This design was run with a modified .lib file in place of the original IHP SG13G2 PDK's. Gate delays, capacitances and power were changed (see the excerpt below), so these are not the results of the original IHP SG13G2. The PDK's .lef, .gds and wire RC files are unchanged.

File: config.mk
export PLATFORM = ihp-sg13g2
export DESIGN_NAME = rr_arb8_flat
export DESIGN_NICKNAME = d
export VERILOG_FILES = /design/src/rtl/rr_arb8_if.sv /design/src/rtl/rr_arb8.sv /design/src/flat_wrapper.sv
export SDC_FILE = /design/constraint.sdc
export NUM_CORES = 1
export LEC_CHECK = 0
export ABC_AREA = 1
export BUFFER_PORTS_ARGS = -buffer_cell sg13g2_buf_2
export CAP_MARGIN = 40
export CORE_ASPECT_RATIO = 0.8
export CORE_MARGIN = 20
export CORE_UTILIZATION = 60
export CTS_CLUSTER_DIAMETER = 50
export CTS_CLUSTER_SIZE = 4
export DETAILED_ROUTE_END_ITERATION = 16
export LIB_FILES = /design/modified/sg13g2_stdcell_typ_1p20V_25C.lib
export PLACE_DENSITY = 0.84
export SYNTH_ARGS = -nofsm -noshare
export SYNTH_HDL_FRONTEND = slang
export SYNTH_SLANG_ARGS = --single-unit
File: constraint.sdc
create_clock -name clk -period 4.65 [get_ports clk]
set_clock_uncertainty 0.2 [all_clocks]
set_input_delay 0.93 -clock clk [delete_from_list [all_inputs] [get_ports clk]]
set_output_delay 0.93 -clock clk [all_outputs]
set_load 0.1 [all_outputs]
File: src/rtl/rr_arb8_if.sv
// Request/grant bundle between the requesting blocks and the rr_arb8 arbiter.
interface rr_arb8_if;
  logic [7:0] req;
  logic [2:0] gidx;
  logic [7:0] gnt;
  logic       valid;

  modport master (output req, input gidx, input gnt, input valid);
  modport slave  (input req, output gidx, output gnt, output valid);
endinterface

File: src/rtl/rr_arb8.sv
// Eight-way round-robin arbiter with a hold limit; drives the decoder select
// index and the matching one-hot grant for a single shared resource.
module rr_arb8 #(
  parameter int unsigned MAXHOLD = 15
) (
  input logic   clk,
  input logic   rst,
  rr_arb8_if.slave bus
);

  localparam int unsigned N  = 8;
  localparam int unsigned IW = 3;
  localparam int unsigned HW = 4;

  typedef enum logic [0:0] {IDLE = 1'b0, BUSY = 1'b1} state_t;

  state_t          state;
  logic [IW-1:0]   ptr;
  logic [HW-1:0]   hcnt;
  logic [IW-1:0]   gidx_q;
  logic [N-1:0]    gnt_q;
  logic            valid_q;

  logic [2*N-1:0]  dbl_c;
  logic [N-1:0]    rot_c;
  logic [IW-1:0]   off_c;
  logic [IW-1:0]   win_c;

  // Rotate requests so bit 0 is the current priority start, then take the lowest set bit.
  always_comb begin
    dbl_c = {bus.req, bus.req};
    rot_c = dbl_c[ptr +: N];
    off_c = '0;
    for (int i = N - 1; i >= 0; i--) begin
      if (rot_c[i]) off_c = IW'(i);
    end
    win_c = ptr + off_c;
  end

  always_ff @(posedge clk) begin
    if (rst) begin
      state   <= IDLE;
      ptr     <= '0;
      hcnt    <= '0;
      gidx_q  <= '0;
      gnt_q   <= '0;
      valid_q <= 1'b0;
    end else begin
      case (state)
        IDLE: begin
          if (|bus.req) begin
            state   <= BUSY;
            gidx_q  <= win_c;
            gnt_q   <= N'(1) << win_c;
            valid_q <= 1'b1;
            hcnt    <= HW'(1);
          end
        end
        BUSY: begin
          // Voluntary or forced release both hand priority to the next index.
          if (!bus.req[gidx_q] || (hcnt == HW'(MAXHOLD))) begin
            state   <= IDLE;
            gnt_q   <= '0;
            valid_q <= 1'b0;
            ptr     <= gidx_q + IW'(1);
          end else begin
            hcnt <= hcnt + HW'(1);
          end
        end
        default: begin
          state   <= IDLE;
          gnt_q   <= '0;
          valid_q <= 1'b0;
        end
      endcase
    end
  end

  assign bus.gidx  = gidx_q;
  assign bus.gnt   = gnt_q;
  assign bus.valid = valid_q;

endmodule

File: src/flat_wrapper.sv
// flat-port wrapper written by rule: the top's interface ports become plain ports
module rr_arb8_flat 
#(
  parameter int unsigned MAXHOLD = 15
)
  (clk, rst, bus_req, bus_gidx, bus_gnt, bus_valid);
  rr_arb8_if bus_i ();
  input logic clk;
  input logic rst;
  input wire logic [$bits(bus_i.req)-1:0] bus_req;
  output wire logic [$bits(bus_i.gidx)-1:0] bus_gidx;
  output wire logic [$bits(bus_i.gnt)-1:0] bus_gnt;
  output wire logic [$bits(bus_i.valid)-1:0] bus_valid;
  assign bus_i.req = bus_req;
  assign bus_gidx = bus_i.gidx;
  assign bus_gnt = bus_i.gnt;
  assign bus_valid = bus_i.valid;
  rr_arb8 #(.MAXHOLD(MAXHOLD)) u_core (.clk(clk), .rst(rst), .bus(bus_i));
endmodule
File: ihp-sg13g2_excerpts/config.mk
# From ihp-sg13g2/config.mk (excerpt)
# The design's config.mk overrides what is set with ?=.
export DONT_USE_CELLS += \
sg13g2_lgcp_1 \
sg13g2_sighold \
sg13g2_slgcp_1 \
sg13g2_dfrbp_2
export MIN_ROUTING_LAYER    ?= Metal2
export MAX_ROUTING_LAYER    ?= Metal5
File: ihp-sg13g2_excerpts/tech.lef
# From ihp-sg13g2/lef/sg13g2_tech.lef (excerpt)
LAYER Metal2
  TYPE ROUTING ;
  DIRECTION VERTICAL ;
  PITCH 0.48 ;
  WIDTH 0.20 ;
END Metal2
LAYER Metal3
  TYPE ROUTING ;
  DIRECTION HORIZONTAL ;
  PITCH 0.42 ;
  WIDTH 0.20 ;
END Metal3
LAYER Metal4
  TYPE ROUTING ;
  DIRECTION VERTICAL ;
  PITCH 0.48 ;
  WIDTH 0.20 ;
END Metal4
LAYER Metal5
  TYPE ROUTING ;
  DIRECTION HORIZONTAL ;
  PITCH 0.42 ;
  WIDTH 0.20 ;
END Metal5
# From ihp-sg13g2/lef/sg13g2_stdcell.lef (excerpt)
SITE CoreSite
  CLASS CORE ;
  SIZE 0.48 BY 3.78 ;
END CoreSite
File: ihp-sg13g2_excerpts/setRC.tcl
# From ihp-sg13g2/setRC.tcl (excerpt)
# kohm/um and pF/um, for estimates until the routed wires are extracted.
set_layer_rc -layer Metal2 -resistance 2.53519E-03 -capacitance 1.69121E-04
set_layer_rc -layer Metal3 -resistance 1.54329E-03 -capacitance 1.82832E-04
set_layer_rc -layer Metal4 -resistance 6.31424E-04 -capacitance 1.66454E-04
set_layer_rc -layer Metal5 -resistance 6.84051E-04 -capacitance 8.57431E-05
set_wire_rc -signal -resistance 2.07259E-03 -capacitance 1.73072E-04
set_wire_rc -clock -resistance 2.48603E-03 -capacitance 1.44812E-04
File: ihp-sg13g2_excerpts/modified/cells.lib
/* Modified .lib (not the original IHP SG13G2 values) */
/* An excerpt, not the whole library; the values are the modified ones that the flow read. It holds,
   for a selection of cell families, the type with the most total area after synthesis of run 1. It
   also covers part of the worst setup path after synthesis of run 1. Some of that path's arcs have
   their delay table, with only the index points near the path's slews and loads. Further tables are
   examples, with their first few index points only. Other cells, attributes and tables are omitted.
   */
/* /design/modified/sg13g2_stdcell_typ_1p20V_25C.lib (modified) */
library (sg13g2_stdcell_typ_1p20V_25C) {
  delay_model : table_lookup;
  capacitive_load_unit (1,pf);
  leakage_power_unit : "1pW";
  time_unit : "1ns";
  voltage_unit : "1V";
  input_threshold_pct_fall : 50;
  input_threshold_pct_rise : 50;
  nom_voltage : 1.2;
  output_threshold_pct_fall : 50;
  output_threshold_pct_rise : 50;
  slew_lower_threshold_pct_fall : 20;
  slew_lower_threshold_pct_rise : 20;
  slew_upper_threshold_pct_fall : 80;
  slew_upper_threshold_pct_rise : 80;
  power_lut_template (POWER_7x7ds1) {
    variable_1 : input_transition_time;
    variable_2 : total_output_net_capacitance;
  }
  lu_table_template (TIMING_DELAY_7x7ds1) {
    variable_1 : input_net_transition;
    variable_2 : total_output_net_capacitance;
  }
  power_lut_template (passive_POWER_7x1ds1) {
    variable_1 : input_transition_time;
  }
  cell (sg13g2_a21oi_1) {
    area : 9.072;
    cell_leakage_power : 53.8042;
    pin (Y) {
      direction : "output";
      function : "!((A1*A2)+B1)";
      timing () {
        related_pin : "A1";
        timing_sense : negative_unate;
        timing_type : combinational;
        cell_rise (TIMING_DELAY_7x7ds1) {
          index_1 ("0.0186, 0.0966, 0.174");
          index_2 ("0.001, 0.0234");
          values ( \
            "0.0558231, 0.212657", \
            "0.0864509, 0.251283", \
            "0.103217, 0.283758" \
          );
        }
      }
    }
    pin (A1) {
      direction : "input";
      capacitance : 0.00310434;
    }
    pin (A2) {
      direction : "input";
      capacitance : 0.00314097;
    }
    pin (B1) {
      direction : "input";
      capacitance : 0.00296464;
    }
  }
  cell (sg13g2_and2_1) {
    area : 9.072;
    cell_leakage_power : 64.6767;
    pin (X) {
      direction : "output";
      function : "(A*B)";
      timing () {
        related_pin : "A";
        timing_sense : positive_unate;
        timing_type : combinational;
        cell_rise (TIMING_DELAY_7x7ds1) {
          index_1 ("0.0186, 0.0966, 0.174");
          index_2 ("0.001, 0.0234, 0.039");
          values ( \
            "0.0769051, 0.156695, 0.207391", \
            "0.114245, 0.195164, 0.245772", \
            "0.138749, 0.220626, 0.271496" \
          );
        }
      }
    }
    pin (A) {
      direction : "input";
      capacitance : 0.00371214;
    }
    pin (B) {
      direction : "input";
      capacitance : 0.00370274;
    }
  }
  cell (sg13g2_buf_8) {
    area : 23.5872;
    cell_leakage_power : 616.494;
    pin (X) {
      direction : "output";
      function : "A";
      timing () {
        related_pin : "A";
        timing_sense : positive_unate;
        timing_type : combinational;
        cell_rise (TIMING_DELAY_7x7ds1) {
          index_1 ("0.0186, 0.0966, 0.174");
          index_2 ("0.001, 0.1872");
          values ( \
            "0.0430202, 0.0991075", \
            "0.0721324, 0.129125", \
            "0.0910725, 0.149577" \
          );
        }
      }
    }
    pin (A) {
      direction : "input";
      capacitance : 0.0131056;
    }
  }
  cell (sg13g2_dfrbpq_1) {
    area : 48.9888;
    cell_leakage_power : 285.889;
    pin (Q) {
      direction : "output";
      function : "IQ";
      timing () {
        related_pin : "CLK";
        timing_sense : non_unate;
        timing_type : rising_edge;
        cell_rise (TIMING_DELAY_7x7ds1) {
          index_1 ("0.0186, 0.0966, 0.174");
          index_2 ("0.001, 0.0234");
          values ( \
            "0.109418, 0.155089", \
            "0.135718, 0.181791", \
            "0.153686, 0.199675" \
          );
        }
      }
    }
    pin (CLK) {
      direction : "input";
      capacitance : 0.00326822;
      internal_power () {
        rise_power (passive_POWER_7x1ds1) {
          index_1 ("0.0186, 0.0966");
          values ( \
            "0.0115991, 0.0111935" \
          );
        }
      }
    }
    pin (D) {
      direction : "input";
      capacitance : 0.00167515;
    }
    pin (RESET_B) {
      direction : "input";
      capacitance : 0.00600226;
    }
    ff (IQ,IQN) {
      clear : "RESET_B'";
      clocked_on : "CLK";
      next_state : "D";
    }
  }
  cell (sg13g2_inv_1) {
    area : 5.4432;
    cell_leakage_power : 39.692;
    pin (Y) {
      direction : "output";
      function : "!(A)";
      internal_power () {
        related_pin : "A";
        rise_power (POWER_7x7ds1) {
          index_1 ("0.0186, 0.0966");
          index_2 ("0.001, 0.0234");
          values ( \
            "0.00168539, 0.00216731", \
            "0.00168489, 0.00189904" \
          );
        }
      }
    }
    pin (A) {
      direction : "input";
      capacitance : 0.00372769;
    }
  }
  cell (sg13g2_inv_2) {
    area : 7.2576;
    pin (Y) {
      direction : "output";
      function : "!(A)";
      timing () {
        related_pin : "A";
        timing_sense : negative_unate;
        timing_type : combinational;
        cell_fall (TIMING_DELAY_7x7ds1) {
          index_1 ("0.0186, 0.0966");
          index_2 ("0.001, 0.0468");
          values ( \
            "0.0202443, 0.0838503", \
            "0.0400352, 0.137181" \
          );
        }
      }
    }
    pin (A) {
      direction : "input";
      capacitance : 0.00737734;
    }
  }
  cell (sg13g2_nand2_1) {
    area : 7.2576;
    cell_leakage_power : 43.0602;
    pin (Y) {
      direction : "output";
      function : "!(A*B)";
      timing () {
        related_pin : "A";
        timing_sense : negative_unate;
        timing_type : combinational;
        cell_rise (TIMING_DELAY_7x7ds1) {
          index_1 ("0.0186, 0.0966");
          index_2 ("0.001, 0.0234");
          values ( \
            "0.0297606, 0.113787", \
            "0.0572543, 0.169662" \
          );
        }
      }
    }
    pin (A) {
      direction : "input";
      capacitance : 0.0041846;
    }
    pin (B) {
      direction : "input";
      capacitance : 0.00431827;
    }
  }
  cell (sg13g2_nor2_1) {
    area : 7.2576;
    cell_leakage_power : 74.6312;
    pin (Y) {
      direction : "output";
      function : "!(A+B)";
      timing () {
        related_pin : "A";
        timing_sense : negative_unate;
        timing_type : combinational;
        cell_rise (TIMING_DELAY_7x7ds1) {
          index_1 ("0.0186, 0.0966, 0.174");
          index_2 ("0.001, 0.0234");
          values ( \
            "0.0302025, 0.1245", \
            "0.0472396, 0.146909", \
            "0.056497, 0.166461" \
          );
        }
      }
      internal_power () {
        related_pin : "B";
        rise_power (POWER_7x7ds1) {
          index_1 ("0.0186, 0.0966");
          index_2 ("0.001, 0.0234");
          values ( \
            "0.00221144, 0.00262507", \
            "0.00212886, 0.0023743" \
          );
        }
      }
    }
    pin (A) {
      direction : "input";
      capacitance : 0.0040137;
    }
    pin (B) {
      direction : "input";
      capacitance : 0.00385316;
    }
  }
  cell (sg13g2_nor2b_2) {
    area : 12.7008;
    pin (Y) {
      direction : "output";
      function : "!(A+!B_N)";
      timing () {
        related_pin : "A";
        timing_sense : negative_unate;
        timing_type : combinational;
        cell_rise (TIMING_DELAY_7x7ds1) {
          index_1 ("0.0186, 0.0966");
          index_2 ("0.001, 0.0468, 0.078");
          values ( \
            "0.0221198, 0.120181, 0.185106", \
            "0.0369398, 0.145615, 0.210641" \
          );
        }
        cell_fall (TIMING_DELAY_7x7ds1) {
          index_1 ("0.0186, 0.0966, 0.174");
          index_2 ("0.001, 0.0468");
          values ( \
            "0.0144376, 0.0548726", \
            "0.0282928, 0.0881366", \
            "0.0355833, 0.113152" \
          );
        }
      }
    }
    pin (A) {
      direction : "input";
      capacitance : 0.00748658;
    }
    pin (B_N) {
      direction : "input";
      capacitance : 0.00353822;
    }
  }
  cell (sg13g2_nor3_1) {
    area : 9.072;
    pin (Y) {
      direction : "output";
      function : "!(A+B+C)";
      timing () {
        related_pin : "B";
        timing_sense : negative_unate;
        timing_type : combinational;
        cell_fall (TIMING_DELAY_7x7ds1) {
          index_1 ("0.0186, 0.0966, 0.174");
          index_2 ("0.001, 0.0234");
          values ( \
            "0.0196993, 0.0553037", \
            "0.0399818, 0.0888588", \
            "0.0513979, 0.114268" \
          );
        }
      }
    }
    pin (A) {
      direction : "input";
      capacitance : 0.00397449;
    }
    pin (B) {
      direction : "input";
      capacitance : 0.00398938;
    }
    pin (C) {
      direction : "input";
      capacitance : 0.00382636;
    }
  }
  cell (sg13g2_o21ai_1) {
    area : 9.072;
    cell_leakage_power : 58.2544;
    pin (Y) {
      direction : "output";
      function : "!((A1+A2)*B1)";
      timing () {
        related_pin : "A1";
        timing_sense : negative_unate;
        timing_type : combinational;
        cell_rise (TIMING_DELAY_7x7ds1) {
          index_1 ("0.0186, 0.0966, 0.174");
          index_2 ("0.001, 0.0234");
          values ( \
            "0.0835519, 0.279534", \
            "0.119185, 0.32004", \
            "0.142355, 0.354706" \
          );
        }
      }
    }
    pin (A1) {
      direction : "input";
      capacitance : 0.00431558;
    }
    pin (A2) {
      direction : "input";
      capacitance : 0.00427597;
    }
    pin (B1) {
      direction : "input";
      capacitance : 0.00410833;
    }
  }
  cell (sg13g2_tiehi) {
    area : 7.2576;
    cell_leakage_power : 34.259;
    pin (L_HI) {
      direction : "output";
      function : "1";
    }
  }
  cell (sg13g2_xnor2_1) {
    area : 14.5152;
    cell_leakage_power : 99.3312;
    pin (Y) {
      direction : "output";
      function : "!(A^B)";
      timing () {
        related_pin : "A";
        timing_sense : non_unate;
        timing_type : combinational;
        cell_rise (TIMING_DELAY_7x7ds1) {
          index_1 ("0.0186, 0.0966");
          index_2 ("0.001, 0.0234, 0.039");
          values ( \
            "0.0582038, 0.199464, 0.295691", \
            "0.0876734, 0.233884, 0.330501" \
          );
        }
      }
    }
    pin (A) {
      direction : "input";
      capacitance : 0.00725211;
    }
    pin (B) {
      direction : "input";
      capacitance : 0.00656392;
    }
  }
}
# results with the modified .lib
# --- Cells and area after synthesis of run 1, for the excerpt's cell types ---
synth_cells_by_type:
  columns: ["cell", "n", "area_um2"]
  rows:
  - ["dfrbpq_1", 20, 979.8]
  - ["nor2_1", 63, 457.2]
  - ["nor3_1", 40, 362.9]
  - ["inv_1", 31, 168.7]
  - ["nor2b_2", 4, 50.8]
  - ["a21oi_1", 4, 36.3]
  - ["inv_2", 5, 36.3]
  - ["xnor2_1", 2, 29.0]
  - ["buf_8", 1, 23.6]
  - ["nand2_1", 3, 21.8]
  - ["and2_1", 2, 18.1]
  - ["o21ai_1", 1, 9.1]
  - ["tiehi", 1, 7.3]
  - ["types not in the excerpt (11)", 80, 829.1]
  - ["total", 257, 3030.0]

# --- Worst setup path after synthesis of run 1, arc by arc ---
# No wires, ideal clock.
synth_launch:
  kind: "input -> register"
  input_arrival_ns: 0.9300
synth_arcs:
  columns: ["cell", "pins", "edges", "input_slew_ns", "output_load_pF", "cell_delay_ns"]
  rows:
  - ["nor2_1", "B -> Y", "fall -> rise", 0.0000, 0.0080, 0.0505]
  - ["nor3_1", "B -> Y", "rise -> fall", 0.0631, 0.0040, 0.0372]
  - ["nor2_1", "A -> Y", "fall -> rise", 0.0327, 0.0085, 0.0650]
  - ["nor2_1", "B -> Y", "rise -> fall", 0.0638, 0.0077, 0.0390]
  - ["nor2_2", "A -> Y", "fall -> rise", 0.0434, 0.0068, 0.0466]
  - ["inv_1", "A -> Y", "rise -> fall", 0.0346, 0.0073, 0.0469]
  - ["nor2b_2", "A -> Y", "fall -> rise", 0.0368, 0.0075, 0.0399]
  - ["inv_2", "A -> Y", "rise -> fall", 0.0374, 0.0110, 0.0406]
  - ["nor2_2", "B -> Y", "fall -> rise", 0.0303, 0.0076, 0.0395]
  - ["nor2_2", "B -> Y", "rise -> fall", 0.0368, 0.0109, 0.0278]
  - ["nor2_1", "B -> Y", "fall -> rise", 0.0238, 0.0040, 0.0392]
  - ["nor2_1", "B -> Y", "rise -> fall", 0.0386, 0.0072, 0.0313]
  - ["nor2_2", "B -> Y", "fall -> rise", 0.0310, 0.0268, 0.0825]
  - ["inv_4", "A -> Y", "rise -> fall", 0.0918, 0.0153, 0.0515]
  - ["nor2b_2", "A -> Y", "fall -> rise", 0.0352, 0.0232, 0.0738]
  - ["nor2b_2", "A -> Y", "rise -> fall", 0.0818, 0.0075, 0.0336]
  - ["nor2b_1", "A -> Y", "fall -> rise", 0.0224, 0.0076, 0.0545]
  - ["nor2_2", "B -> Y", "rise -> fall", 0.0588, 0.0182, 0.0425]
  - ["nor2b_1", "A -> Y", "fall -> rise", 0.0395, 0.0040, 0.0428]
  - ["nor2b_1", "A -> Y", "rise -> fall", 0.0398, 0.0038, 0.0251]
  - ["nor2b_1", "A -> Y", "fall -> rise", 0.0189, 0.0017, 0.0283]
synth_path_end:
  t_arrival_ns: 1.8682
  required_ns: 4.3680
  path_slack_ns: 2.4998

# results with the modified .lib
==> results.cfg, run 1 <==
[grt]
grt_max_degree = 9
grt_use_total_pct = 6.442
first_global_vias = 1655
grt_pass1_wl_um = 9201
overflow = 0
grt_antenna_before_repair = 0

[die]
start_util_pct = 63.26
core_um2 = 4790
num_tap_cells = 0
rows = 16
die_x_um = 119.5
io_pins = 22
die_y_um = 103.6
die_area_um2 = 12370

[clock_network]
insertion_delay_ns = 0.15
clock_path_buffers = 2
hold_buffers = 0
htree_num_levels = 2
cts_sinks = 20
numCtsBuffers = 5
ctsRootBufferMaster = buf_4
postCtsSetupBuffers = 0
cts.reportedPaths.clkPinSlew_ns = 0.03
postCtsResizedCells = 0
cts_tree = built

[route]
ant_nets = 0
wl_um = 5391
drc = 0
wl_per_cell_um = 17.73
drtIter0Drc = 65
via_count = 1592
dr.pass1.iters = 4
viasPerCell = 5.237

[power_and_ir_drop]
p_int_w = 0.0004445
pwr-share-seq_pct = 40.3
swShare_pct = 40.99
leakage_nw = 65.92
pwr-share-clk_pct = 11.4
p_per_area_nw_per_um2 = 219.9
comb_power_share_pct = 48.3
power.switching_w = 0.0003087
peakVddDrop_v = 0.001731

[sta]
period_needed_ns = 2.232
max_freq_mhz = 448.0
fanout_violations = 0
finalHoldViolCount = 0
slew-limit-headroom_pct = 90.03
rsz0062_at_grt = no
tns_ns = 0
setup_viol = 0
tightest_slew_ns = 0.2499
report.final.slew_viol_count = 0
finalCritPeriodShare_pct = 48.00

[cells_and_area]
drive_above_1_share_pct = 21.38
n_antenna_cell = 0
nNetsFinal = 316
final_cells = 304
area_growth_pct = 13.05

[placed_design]
globalplace.congestion = 0.4858
dp.cells = 299
io_buffers = 21
dp_hpwl_um = 4440

[setup_path]
crit_slowest_cell = nor2_2
r2r_end = u_core.bus.gnt[7]
critical_path.top_delay_family = simple AND/OR/NAND/NOR gates
arrival_ns = 2.10
slowest_delay_ns = 0.09
r2r-start = u_core.ptr[0]
crit_chain = buf_2 > nor2_1 > nor3_1 > nor2_1 > nor2_1 > nor2_2 > inv_1 > nor2b_2 > inv_2 > nor2_2 > nor2_2 > nor2_1 > nor2_1 > nor2_2 > inv_4 > nor2b_2 > nor2b_2 > nor2b_1 > nor2_2 > nor2b_1 > nor2b_1 > nor2b_1
required_ns = 4.51
crit_type = input pin to flip-flop
r2r_slack_ns = 2.83
crit_fanout = 5
rr_worst_depth = 23
cp.depth = 22
crit_buf_inv = 4
end_kind = flip-flop
startpoint_type = input pin
cp-startpoint = bus_req[3]

[yosys]
yosys_warnings = 1
ys_ff_latch = 20
synth_ff_type = dfrbpq_1
synthCells = 257
synth_cell_types = 24
syn-cell-area_um2 = 3030
synth_common_cells = 63 x nor2_1, 42 x nor2b_1, 40 x nor3_1
yosys-top-cells-area = dfrbpq_1 32%, nor2_1 15%, nor2b_1 13%
yosysMostFrequentCell = nor2_1
synth_area_per_cell_um2 = 11.79
synth-seq-area-share_pct = 32.34
yosysTopAreaCellShare_pct = 32.34
synth_top_cell_by_area = dfrbpq_1

[min_path]
holdPathEnd = u_core.hcnt[3]
hold_depth = 2
worst_hold_path_type = flip-flop to flip-flop
hp-start = u_core.hcnt[3]

[flow_run]
maxCapViolations = 0

[run_status]
outcome = finished clean
routing by layer:
layer / wire length [um] / track usage (%) / vias to the layer above
Metal3: 2488 / 10.32 / 24
Metal5: 0 / 0 / -
Metal1: - / - / 890
Metal4: 65 / 0 / 0
Metal2: 2837 / 16.17 / 678
cells in the final DEF (no fill, tap or decap), drive strengths merged:
cell type and n:
o21ai 1, and3 1, nor2b 46, nor4 2, tiehi 20, inv 38, nand3 1, nor3 47
dfrbpq 20, nor2 83, a22oi 1, xnor2 2, buf 32, a21oi 5, and2 2, nand2 3
cells by family after synthesis:
kind of cell,count (synthesis),synth area share [%]
AOI/OAI and AO/OA,7,2.334
xor gates and xnor gates,2,0.9581
buffers and inverters,42,9.102
DFF,20,32.34
other,1,0.2395
and+or+nand+nor,185,55.03
state kept, by name, summed over array words and instances (netlist names):
signal / flops
u_core.ptr: 3
u_core.bus.gnt: 8
u_core.bus.gidx: 3
u_core.bus.valid: 1
u_core.state: 1
u_core.hcnt: 4
metrics by stage:
step | cell area, um^2 | total power [W] | hold WS [ns] | worst slack, ns | utilization, %
2_1_floorplan | 3168 | 0.0006068 | 0.003952 | 2.500 | -
3_3_place_gp | 3353 | 0.0006619 | 0.01256 | 2.300 | 70.00
3_5_place_dp | 3353 | 0.0006667 | 0.01442 | 2.272 | 70.00
4_1_cts | 3426 | 0.0007527 | 0.02034 | 2.422 | 71.52
5_1_grt | 3426 | 0.0007950 | 0.03438 | 2.261 | 71.52
6_report | 3426 | 0.0007533 | 0.01982 | 2.418 | 71.52
worst reg2reg max path, stage delays in order (launching register included):
cell	delay, ns
dfrbpq_1	0.22
inv_4	0.07
buf_1	0.14
nor2_2	0.08
nor3_1	0.04
nor2_1	0.08
nor2_1	0.05
nor2_2	0.06
inv_1	0.06
nor2b_2	0.04
inv_2	0.04
nor2_2	0.04
nor2_2	0.03
nor2_1	0.04
nor2_1	0.03
nor2_2	0.09
inv_4	0.06
nor2b_2	0.09
nor2b_2	0.04
nor2b_1	0.06
nor2_2	0.06
nor2b_1	0.05
nor2b_1	0.03
nor2b_1	0.04
worst max path at each step:
| stage | endpoint | slack (ns) |
|---|---|---|
| after floorplan | u_core.bus.gnt[4] | 2.50 |
| after global placement | u_core.bus.gnt[0] | 2.30 |
| after detailed placement | u_core.bus.gnt[6] | 2.27 |
| after CTS | u_core.bus.gnt[7] | 2.42 |
| after global routing | u_core.bus.gnt[6] | 2.26 |
| final | u_core.bus.gnt[7] | 2.42 |
power groups by stage:
stage,Sequential (W),Combinational (W),Clock (W)
after floorplan,0.000363,0.000244,0
after global placement,0.000305,0.000357,0
after detailed placement,0.000305,0.000361,0
after CTS,0.000303,0.000363,0.0000869
after global routing,0.000306,0.000397,0.0000922
final,0.000304,0.000364,0.0000859
layout make-up:
class	count	area, um^2
clock buffers	5	72.58
multi-input cells	194	1767
tie cells	20	145.2
inverters	38	226.8
flip-flops and latches	20	979.8
repair buffers	27	234.1
fillers	255	1364
Note: power is estimated with default switching activity, not from simulation.
==> run 2: changes to the inputs <==
--- a/config.mk
+++ b/config.mk
@@ -10,12 +10,12 @@
 export CAP_MARGIN = 40
 export CORE_ASPECT_RATIO = 0.8
 export CORE_MARGIN = 20
-export CORE_UTILIZATION = 60
+export CORE_UTILIZATION = 54
 export CTS_CLUSTER_DIAMETER = 50
 export CTS_CLUSTER_SIZE = 4
 export DETAILED_ROUTE_END_ITERATION = 16
 export LIB_FILES = /design/modified/sg13g2_stdcell_typ_1p20V_25C.lib
-export PLACE_DENSITY = 0.84
+export PLACE_DENSITY = 0.8
 export SYNTH_ARGS = -nofsm -noshare
 export SYNTH_HDL_FRONTEND = slang
 export SYNTH_SLANG_ARGS = --single-unit
==> constraint.sdc (replaced) <==
create_clock -name clk -period 2.05 [get_ports clk]
set_clock_uncertainty 0.2 [all_clocks]
set_input_delay 0.41 -clock clk [delete_from_list [all_inputs] [get_ports clk]]
set_output_delay 0.41 -clock clk [all_outputs]
set_load 0.1 [all_outputs]
# results with the modified .lib
==> run 2 against run 1 <==
Against the previous run: sequential power increased by 130%; core utilization decreased by 7.4 points; register-to-register slack got worse by 2.5 ns; cell count increased by 0.66%; via count increased by 1.5%; hold slack got worse by 0.0023 ns; largest cell class unchanged.
==> results.cfg, run 2 (synthesis results as in run 1) <==
[run_status]
outcome = finished clean

[placed_design]
place_ws_ns = 0.1797
dp_hpwl_um = 4363
io_buffers = 21
globalplace.congestion = 0.4886

[setup_path]
crit_type = flip-flop to flip-flop
rr_worst_depth = 20
r2r-start = u_core.ptr[0]
end_kind = flip-flop
required_ns = 1.92
crit_fanout = 8
r2r_end = u_core.bus.gnt[4]
startpoint_type = flip-flop
r2r_slack_ns = 0.28
arrival_ns = 1.64

[clock_network]
htree_num_levels = 2
postCtsResizedCells = 0
postCtsSetupBuffers = 0
cts_sinks = 20
ctsRootBufferMaster = buf_4
cts_tree = built
cts.reportedPaths.clkPinSlew_ns = 0.03
numCtsBuffers = 5
insertion_delay_ns = 0.15
clock_path_buffers = 2
hold_buffers = 0

[route]
viasPerCell = 5.281
wl_per_cell_um = 17.42
drc = 0
metal2Wirelength_um = 2740
wl_um = 5331
drtIter0Drc = 53
dr.pass1.iters = 4
wl_metal4_um = 76
route.metal3.wl_um = 2515
via_count = 1616
ant_nets = 0

[grt]
use_metal3_pct = 10.11
grt_busiest_layer = Metal2
grt.metal4_usage_pct = 0
use_metal2_pct = 15.73
overflow = 0
grt_max_degree = 9
grt_pass1_wl_um = 9669
first_global_vias = 1762
grt_antenna_before_repair = 0
grt_use_total_pct = 6.241

[die]
core_um2 = 5367
die_x_um = 123.8
rows = 17
die_area_um2 = 13240
start_util_pct = 56.46
num_tap_cells = 0
die_y_um = 107
io_pins = 22

[flow_run]
maxCapViolations = 0

[power_and_ir_drop]
p_per_area_nw_per_um2 = 496.7
peakVddDrop_v = 0.004603
leakage_nw = 83.86

[min_path]
holdPathEnd = u_core.hcnt[3]
worst_hold_path_type = flip-flop to flip-flop
hold_depth = 2
hp-start = u_core.hcnt[3]

[cells_and_area]
largest_reg_flops = 8
nNetsFinal = 318
n_antenna_cell = 0
area_growth_pct = 13.53
fill_cells = 316
multi_input_comb_area_um2 = 1767
register_area_um2 = 979.8
drive_above_1_share_pct = 21.24
final_common_cell = nor2_1
layout_common_cells = 63 x nor2_1, 42 x nor2b_1, 40 x nor3_1

[sta]
layout_setup_ws_ns = 0.2814
max_freq_mhz = 565.4
fanout_violations = 0
period_needed_ns = 1.769
report.final.slew_viol_count = 0
tns_ns = 0
finalCritPeriodShare_pct = 86.27
slew-limit-headroom_pct = 91.57
tightest_slew_ns = 0.2113
finalHoldViolCount = 0
rsz0062_at_grt = no
setup_viol = 0
run 2: layout make-up:
cell class                 count  share of cell area [%]
inverter                      38                   6.593
timing repair buffer          29                   7.226
clock buffer                   5                   2.110
sequential                    20                   28.48
multi-input combinational    194                   51.37
tie                           20                   4.219
run 2: metrics by stage:
step           area, um^2  instances  util (%)  power [W]  hold slack [ns]
3_5_place_dp         3368        301     62.75   0.001518          0.01641
5_1_grt              3440        306     64.10   0.001825          0.03771
4_1_cts              3440        306     64.10   0.001715          0.02077
3_3_place_gp         3368        301     62.75   0.001507          0.01609
2_1_floorplan        3168        276         -   0.001376         0.003952
6_report             3440        306     64.10   0.001709          0.01753
run 2: layer usage:
| metal | part of all wire (%) | vias up |
|---|---|---|
| Metal5 | 0 | - |
| Metal4 | 1.4 | 0 |
| Metal3 | 47 | 19 |
| Metal2 | 51 | 700 |
| Metal1 | - | 897 |
run 2: critical path: stages (launching register included):
cell	delay, ns
dfrbpq_1	0.19
buf_1	0.19
nor2b_2	0.14
nor3_2	0.04
nor2_1	0.05
nor2_1	0.04
nor2_2	0.05
nor2b_2	0.08
inv_2	0.04
nor2_2	0.04
nor2_2	0.03
nor2_1	0.05
nor2_1	0.03
nor2_2	0.09
inv_4	0.06
nor2b_2	0.08
nor2_1	0.05
nor2_1	0.07
nor2b_1	0.08
nor2b_1	0.03
nor2b_1	0.04
run 2: how the worst max path moves through the flow:
stage,from,endpoint,depth (start not counted)
6_report,u_core.ptr[0],u_core.bus.gnt[4],20
5_1_grt,u_core.ptr[0],u_core.bus.gnt[2],17
3_5_place_dp,bus_req[3],u_core.bus.gnt[4],21
4_1_cts,u_core.ptr[0],u_core.bus.gnt[4],19
3_3_place_gp,bus_req[3],u_core.bus.gnt[2],22
2_1_floorplan,u_core.bus.gidx[1],u_core.hcnt[3],11
run 2: power by group:
part / internal [W] / switching (W)
clock: 0.0000981 / 0.0000964
combinational: 0.000271 / 0.000559
sequential: 0.000642 / 0.0000432
total: 0.00101 / 0.000698
==> run 3: changes to the inputs <==
--- a/config.mk
+++ b/config.mk
@@ -8,14 +8,16 @@
 export ABC_AREA = 1
 export BUFFER_PORTS_ARGS = -buffer_cell sg13g2_buf_2
 export CAP_MARGIN = 40
+export CELL_PAD_IN_SITES_DETAIL_PLACEMENT = 0
+export CELL_PAD_IN_SITES_GLOBAL_PLACEMENT = 2
 export CORE_ASPECT_RATIO = 0.8
 export CORE_MARGIN = 20
-export CORE_UTILIZATION = 54
+export CORE_UTILIZATION = 32
 export CTS_CLUSTER_DIAMETER = 50
 export CTS_CLUSTER_SIZE = 4
 export DETAILED_ROUTE_END_ITERATION = 16
 export LIB_FILES = /design/modified/sg13g2_stdcell_typ_1p20V_25C.lib
-export PLACE_DENSITY = 0.8
+export PLACE_DENSITY = 0.79
 export SYNTH_ARGS = -nofsm -noshare
 export SYNTH_HDL_FRONTEND = slang
 export SYNTH_SLANG_ARGS = --single-unit
# results with the modified .lib
==> run 3 against run 2 <==
Against the previous run: non-clock buffer count is 1 higher; combinational power is 0.5% lower; clock-buffer cell count stayed put; setup slack worse by 0.023 ns; hold slack better by 0.0016 ns; cell count is 0.33% higher; sequential cell count stayed put; first-iteration DRC count is 3.8% higher; largest cell class unchanged.
==> results.cfg, run 3 (synthesis results as in run 1) <==
[setup_path]
r2r-start = u_core.ptr[0]
startpoint_type = flip-flop
crit_type = flip-flop to flip-flop
slowest_delay_ns = 0.24
r2r_end = u_core.bus.gnt[4]
r2r_slack_ns = 0.26
crit_top_cell = nor2_1
end_kind = flip-flop
crit_chain = buf_1 > nor2_2 > nor3_1 > nor2_1 > nor2_1 > inv_2 > o21ai_1 > nor2_2 > inv_2 > nor3_2 > nor2_2 > inv_4 > nor2b_2 > nor2_1 > nor2_1 > nor2b_1 > nor2b_1 > nor2b_1
required_ns = 1.92
arrival_ns = 1.66
crit_fanout = 8
crit_slowest_cell = dfrbpq_1
rr_worst_depth = 18

[die]
rows = 22
io_pins = 22
core_um2 = 9021
die_area_um2 = 18900
num_tap_cells = 0
die_y_um = 127.0
start_util_pct = 33.59
die_x_um = 148.8

[sta]
setup_viol = 0
slew-limit-headroom_pct = 90.68
tns_ns = 0
period_needed_ns = 1.791
fanout_violations = 0
layout_setup_ws_ns = 0.2589
rsz0062_at_grt = no
finalHoldViolCount = 0
finalCritPeriodShare_pct = 87.37
holdWs_ns = 0.01912
report.final.slew_viol_count = 0
tightest_slew_ns = 0.2336
max_freq_mhz = 558.3

[grt]
grt_pass1_wl_um = 9655
grt_max_degree = 9
first_global_vias = 1707
grt_use_total_pct = 4.486
overflow = 0
grt_antenna_before_repair = 0

[route]
wl_um = 5710
dr.pass1.iters = 4
drtIter0Drc = 55
via_count = 1597
metal2Wirelength_um = 2818
drc = 0
wl_metal4_um = 15
route.metal3.wl_um = 2877
viasPerCell = 5.202
wl_per_cell_um = 18.60
ant_nets = 0

[clock_network]
hold_buffers = 0
cts_tree = built
clock_path_buffers = 2
insertion_delay_ns = 0.15
cts_sinks = 20
postCtsSetupBuffers = 0
cts.reportedPaths.clkPinSlew_ns = 0.03
ctsRootBufferMaster = buf_4
postCtsResizedCells = 0
htree_num_levels = 2
numCtsBuffers = 5

[min_path]
hp-start = u_core.hcnt[3]
worst_hold_path_type = flip-flop to flip-flop
holdPathEnd = u_core.hcnt[3]
hold_depth = 2

[power_and_ir_drop]
p_per_area_nw_per_um2 = 497.3
peakVddDrop_v = 0.003425
leakage_nw = 217.5

[cells_and_area]
drive_above_1_share_pct = 21.17
layout_common_cells = 63 x nor2_1, 42 x nor2b_1, 40 x nor3_1
nNetsFinal = 319
final_common_cell = nor2_1
final_area_um2 = 3447
n_antenna_cell = 0
largest_reg_flops = 8
area_growth_pct = 13.77

[placed_design]
place_ws_ns = 0.1995
dp_hpwl_um = 4669
globalplace.congestion = 0.4952
place_area_um2 = 3375
io_buffers = 21

[flow_run]
maxCapViolations = 0

[run_status]
outcome = finished clean
==> run 3: worst max path at each step <==
stage,cells after the start,startpoint,slack (ns),endpoint
floorplan,11,u_core.bus.gidx[1],0.35,u_core.hcnt[3]
CTS,18,u_core.ptr[0],0.25,u_core.bus.gnt[4]
global route,18,u_core.ptr[0],0.09,u_core.bus.gnt[4]
global placement,18,bus_req[0],0.19,u_core.bus.gnt[4]
finish,18,u_core.ptr[0],0.26,u_core.bus.gnt[4]
detailed placement,19,bus_req[0],0.20,u_core.bus.gnt[4]
==> run 3: area by class of cell <==
class / count / area (um^2)
Timing Repair Buffer: 30 / 255.8
Tie cell: 20 / 145.2
Multi-Input combinational cell: 194 / 1767
Fill cell: 620 / 5574
Inverter: 38 / 226.8
Sequential cell: 20 / 979.8
Clock buffer: 5 / 72.58
==> run 3: stage by stage <==
stage	std cells	total power, W	util [%]
after floorplan	276	0.001376	-
after global placement	302	0.001530	37.41
after detailed placement	302	0.001524	37.41
after CTS	307	0.001728	38.21
after global routing	307	0.001829	38.21
final	307	0.001714	38.21
==> run 3: critical path, delay by kind of cell, from the launching register on <==
| kind | cells | cell delay [ns] |
|---|---|---|
| simple gates | 13 | 0.86 |
| compound gates | 1 | 0.09 |
| buf+inv | 4 | 0.32 |
| flops | 1 | 0.24 |
==> run 3: where the power goes <==
group	internal [W]	total (W)	switching [W]
clock	0.0000981	0.000195	0.0000971
sequential	0.000642	0.000694	0.0000528
combinational	0.000271	0.000825	0.000553
total	0.00101	0.00171	0.000703
==> run 3: routing by layer <==
metal	part of all wire [%]	up-vias	track usage, %
Metal2	49	694	9.960
Metal4	0.26	0	0
Metal3	50	8	8.167
Metal1	-	895	-
Metal5	0	-	0
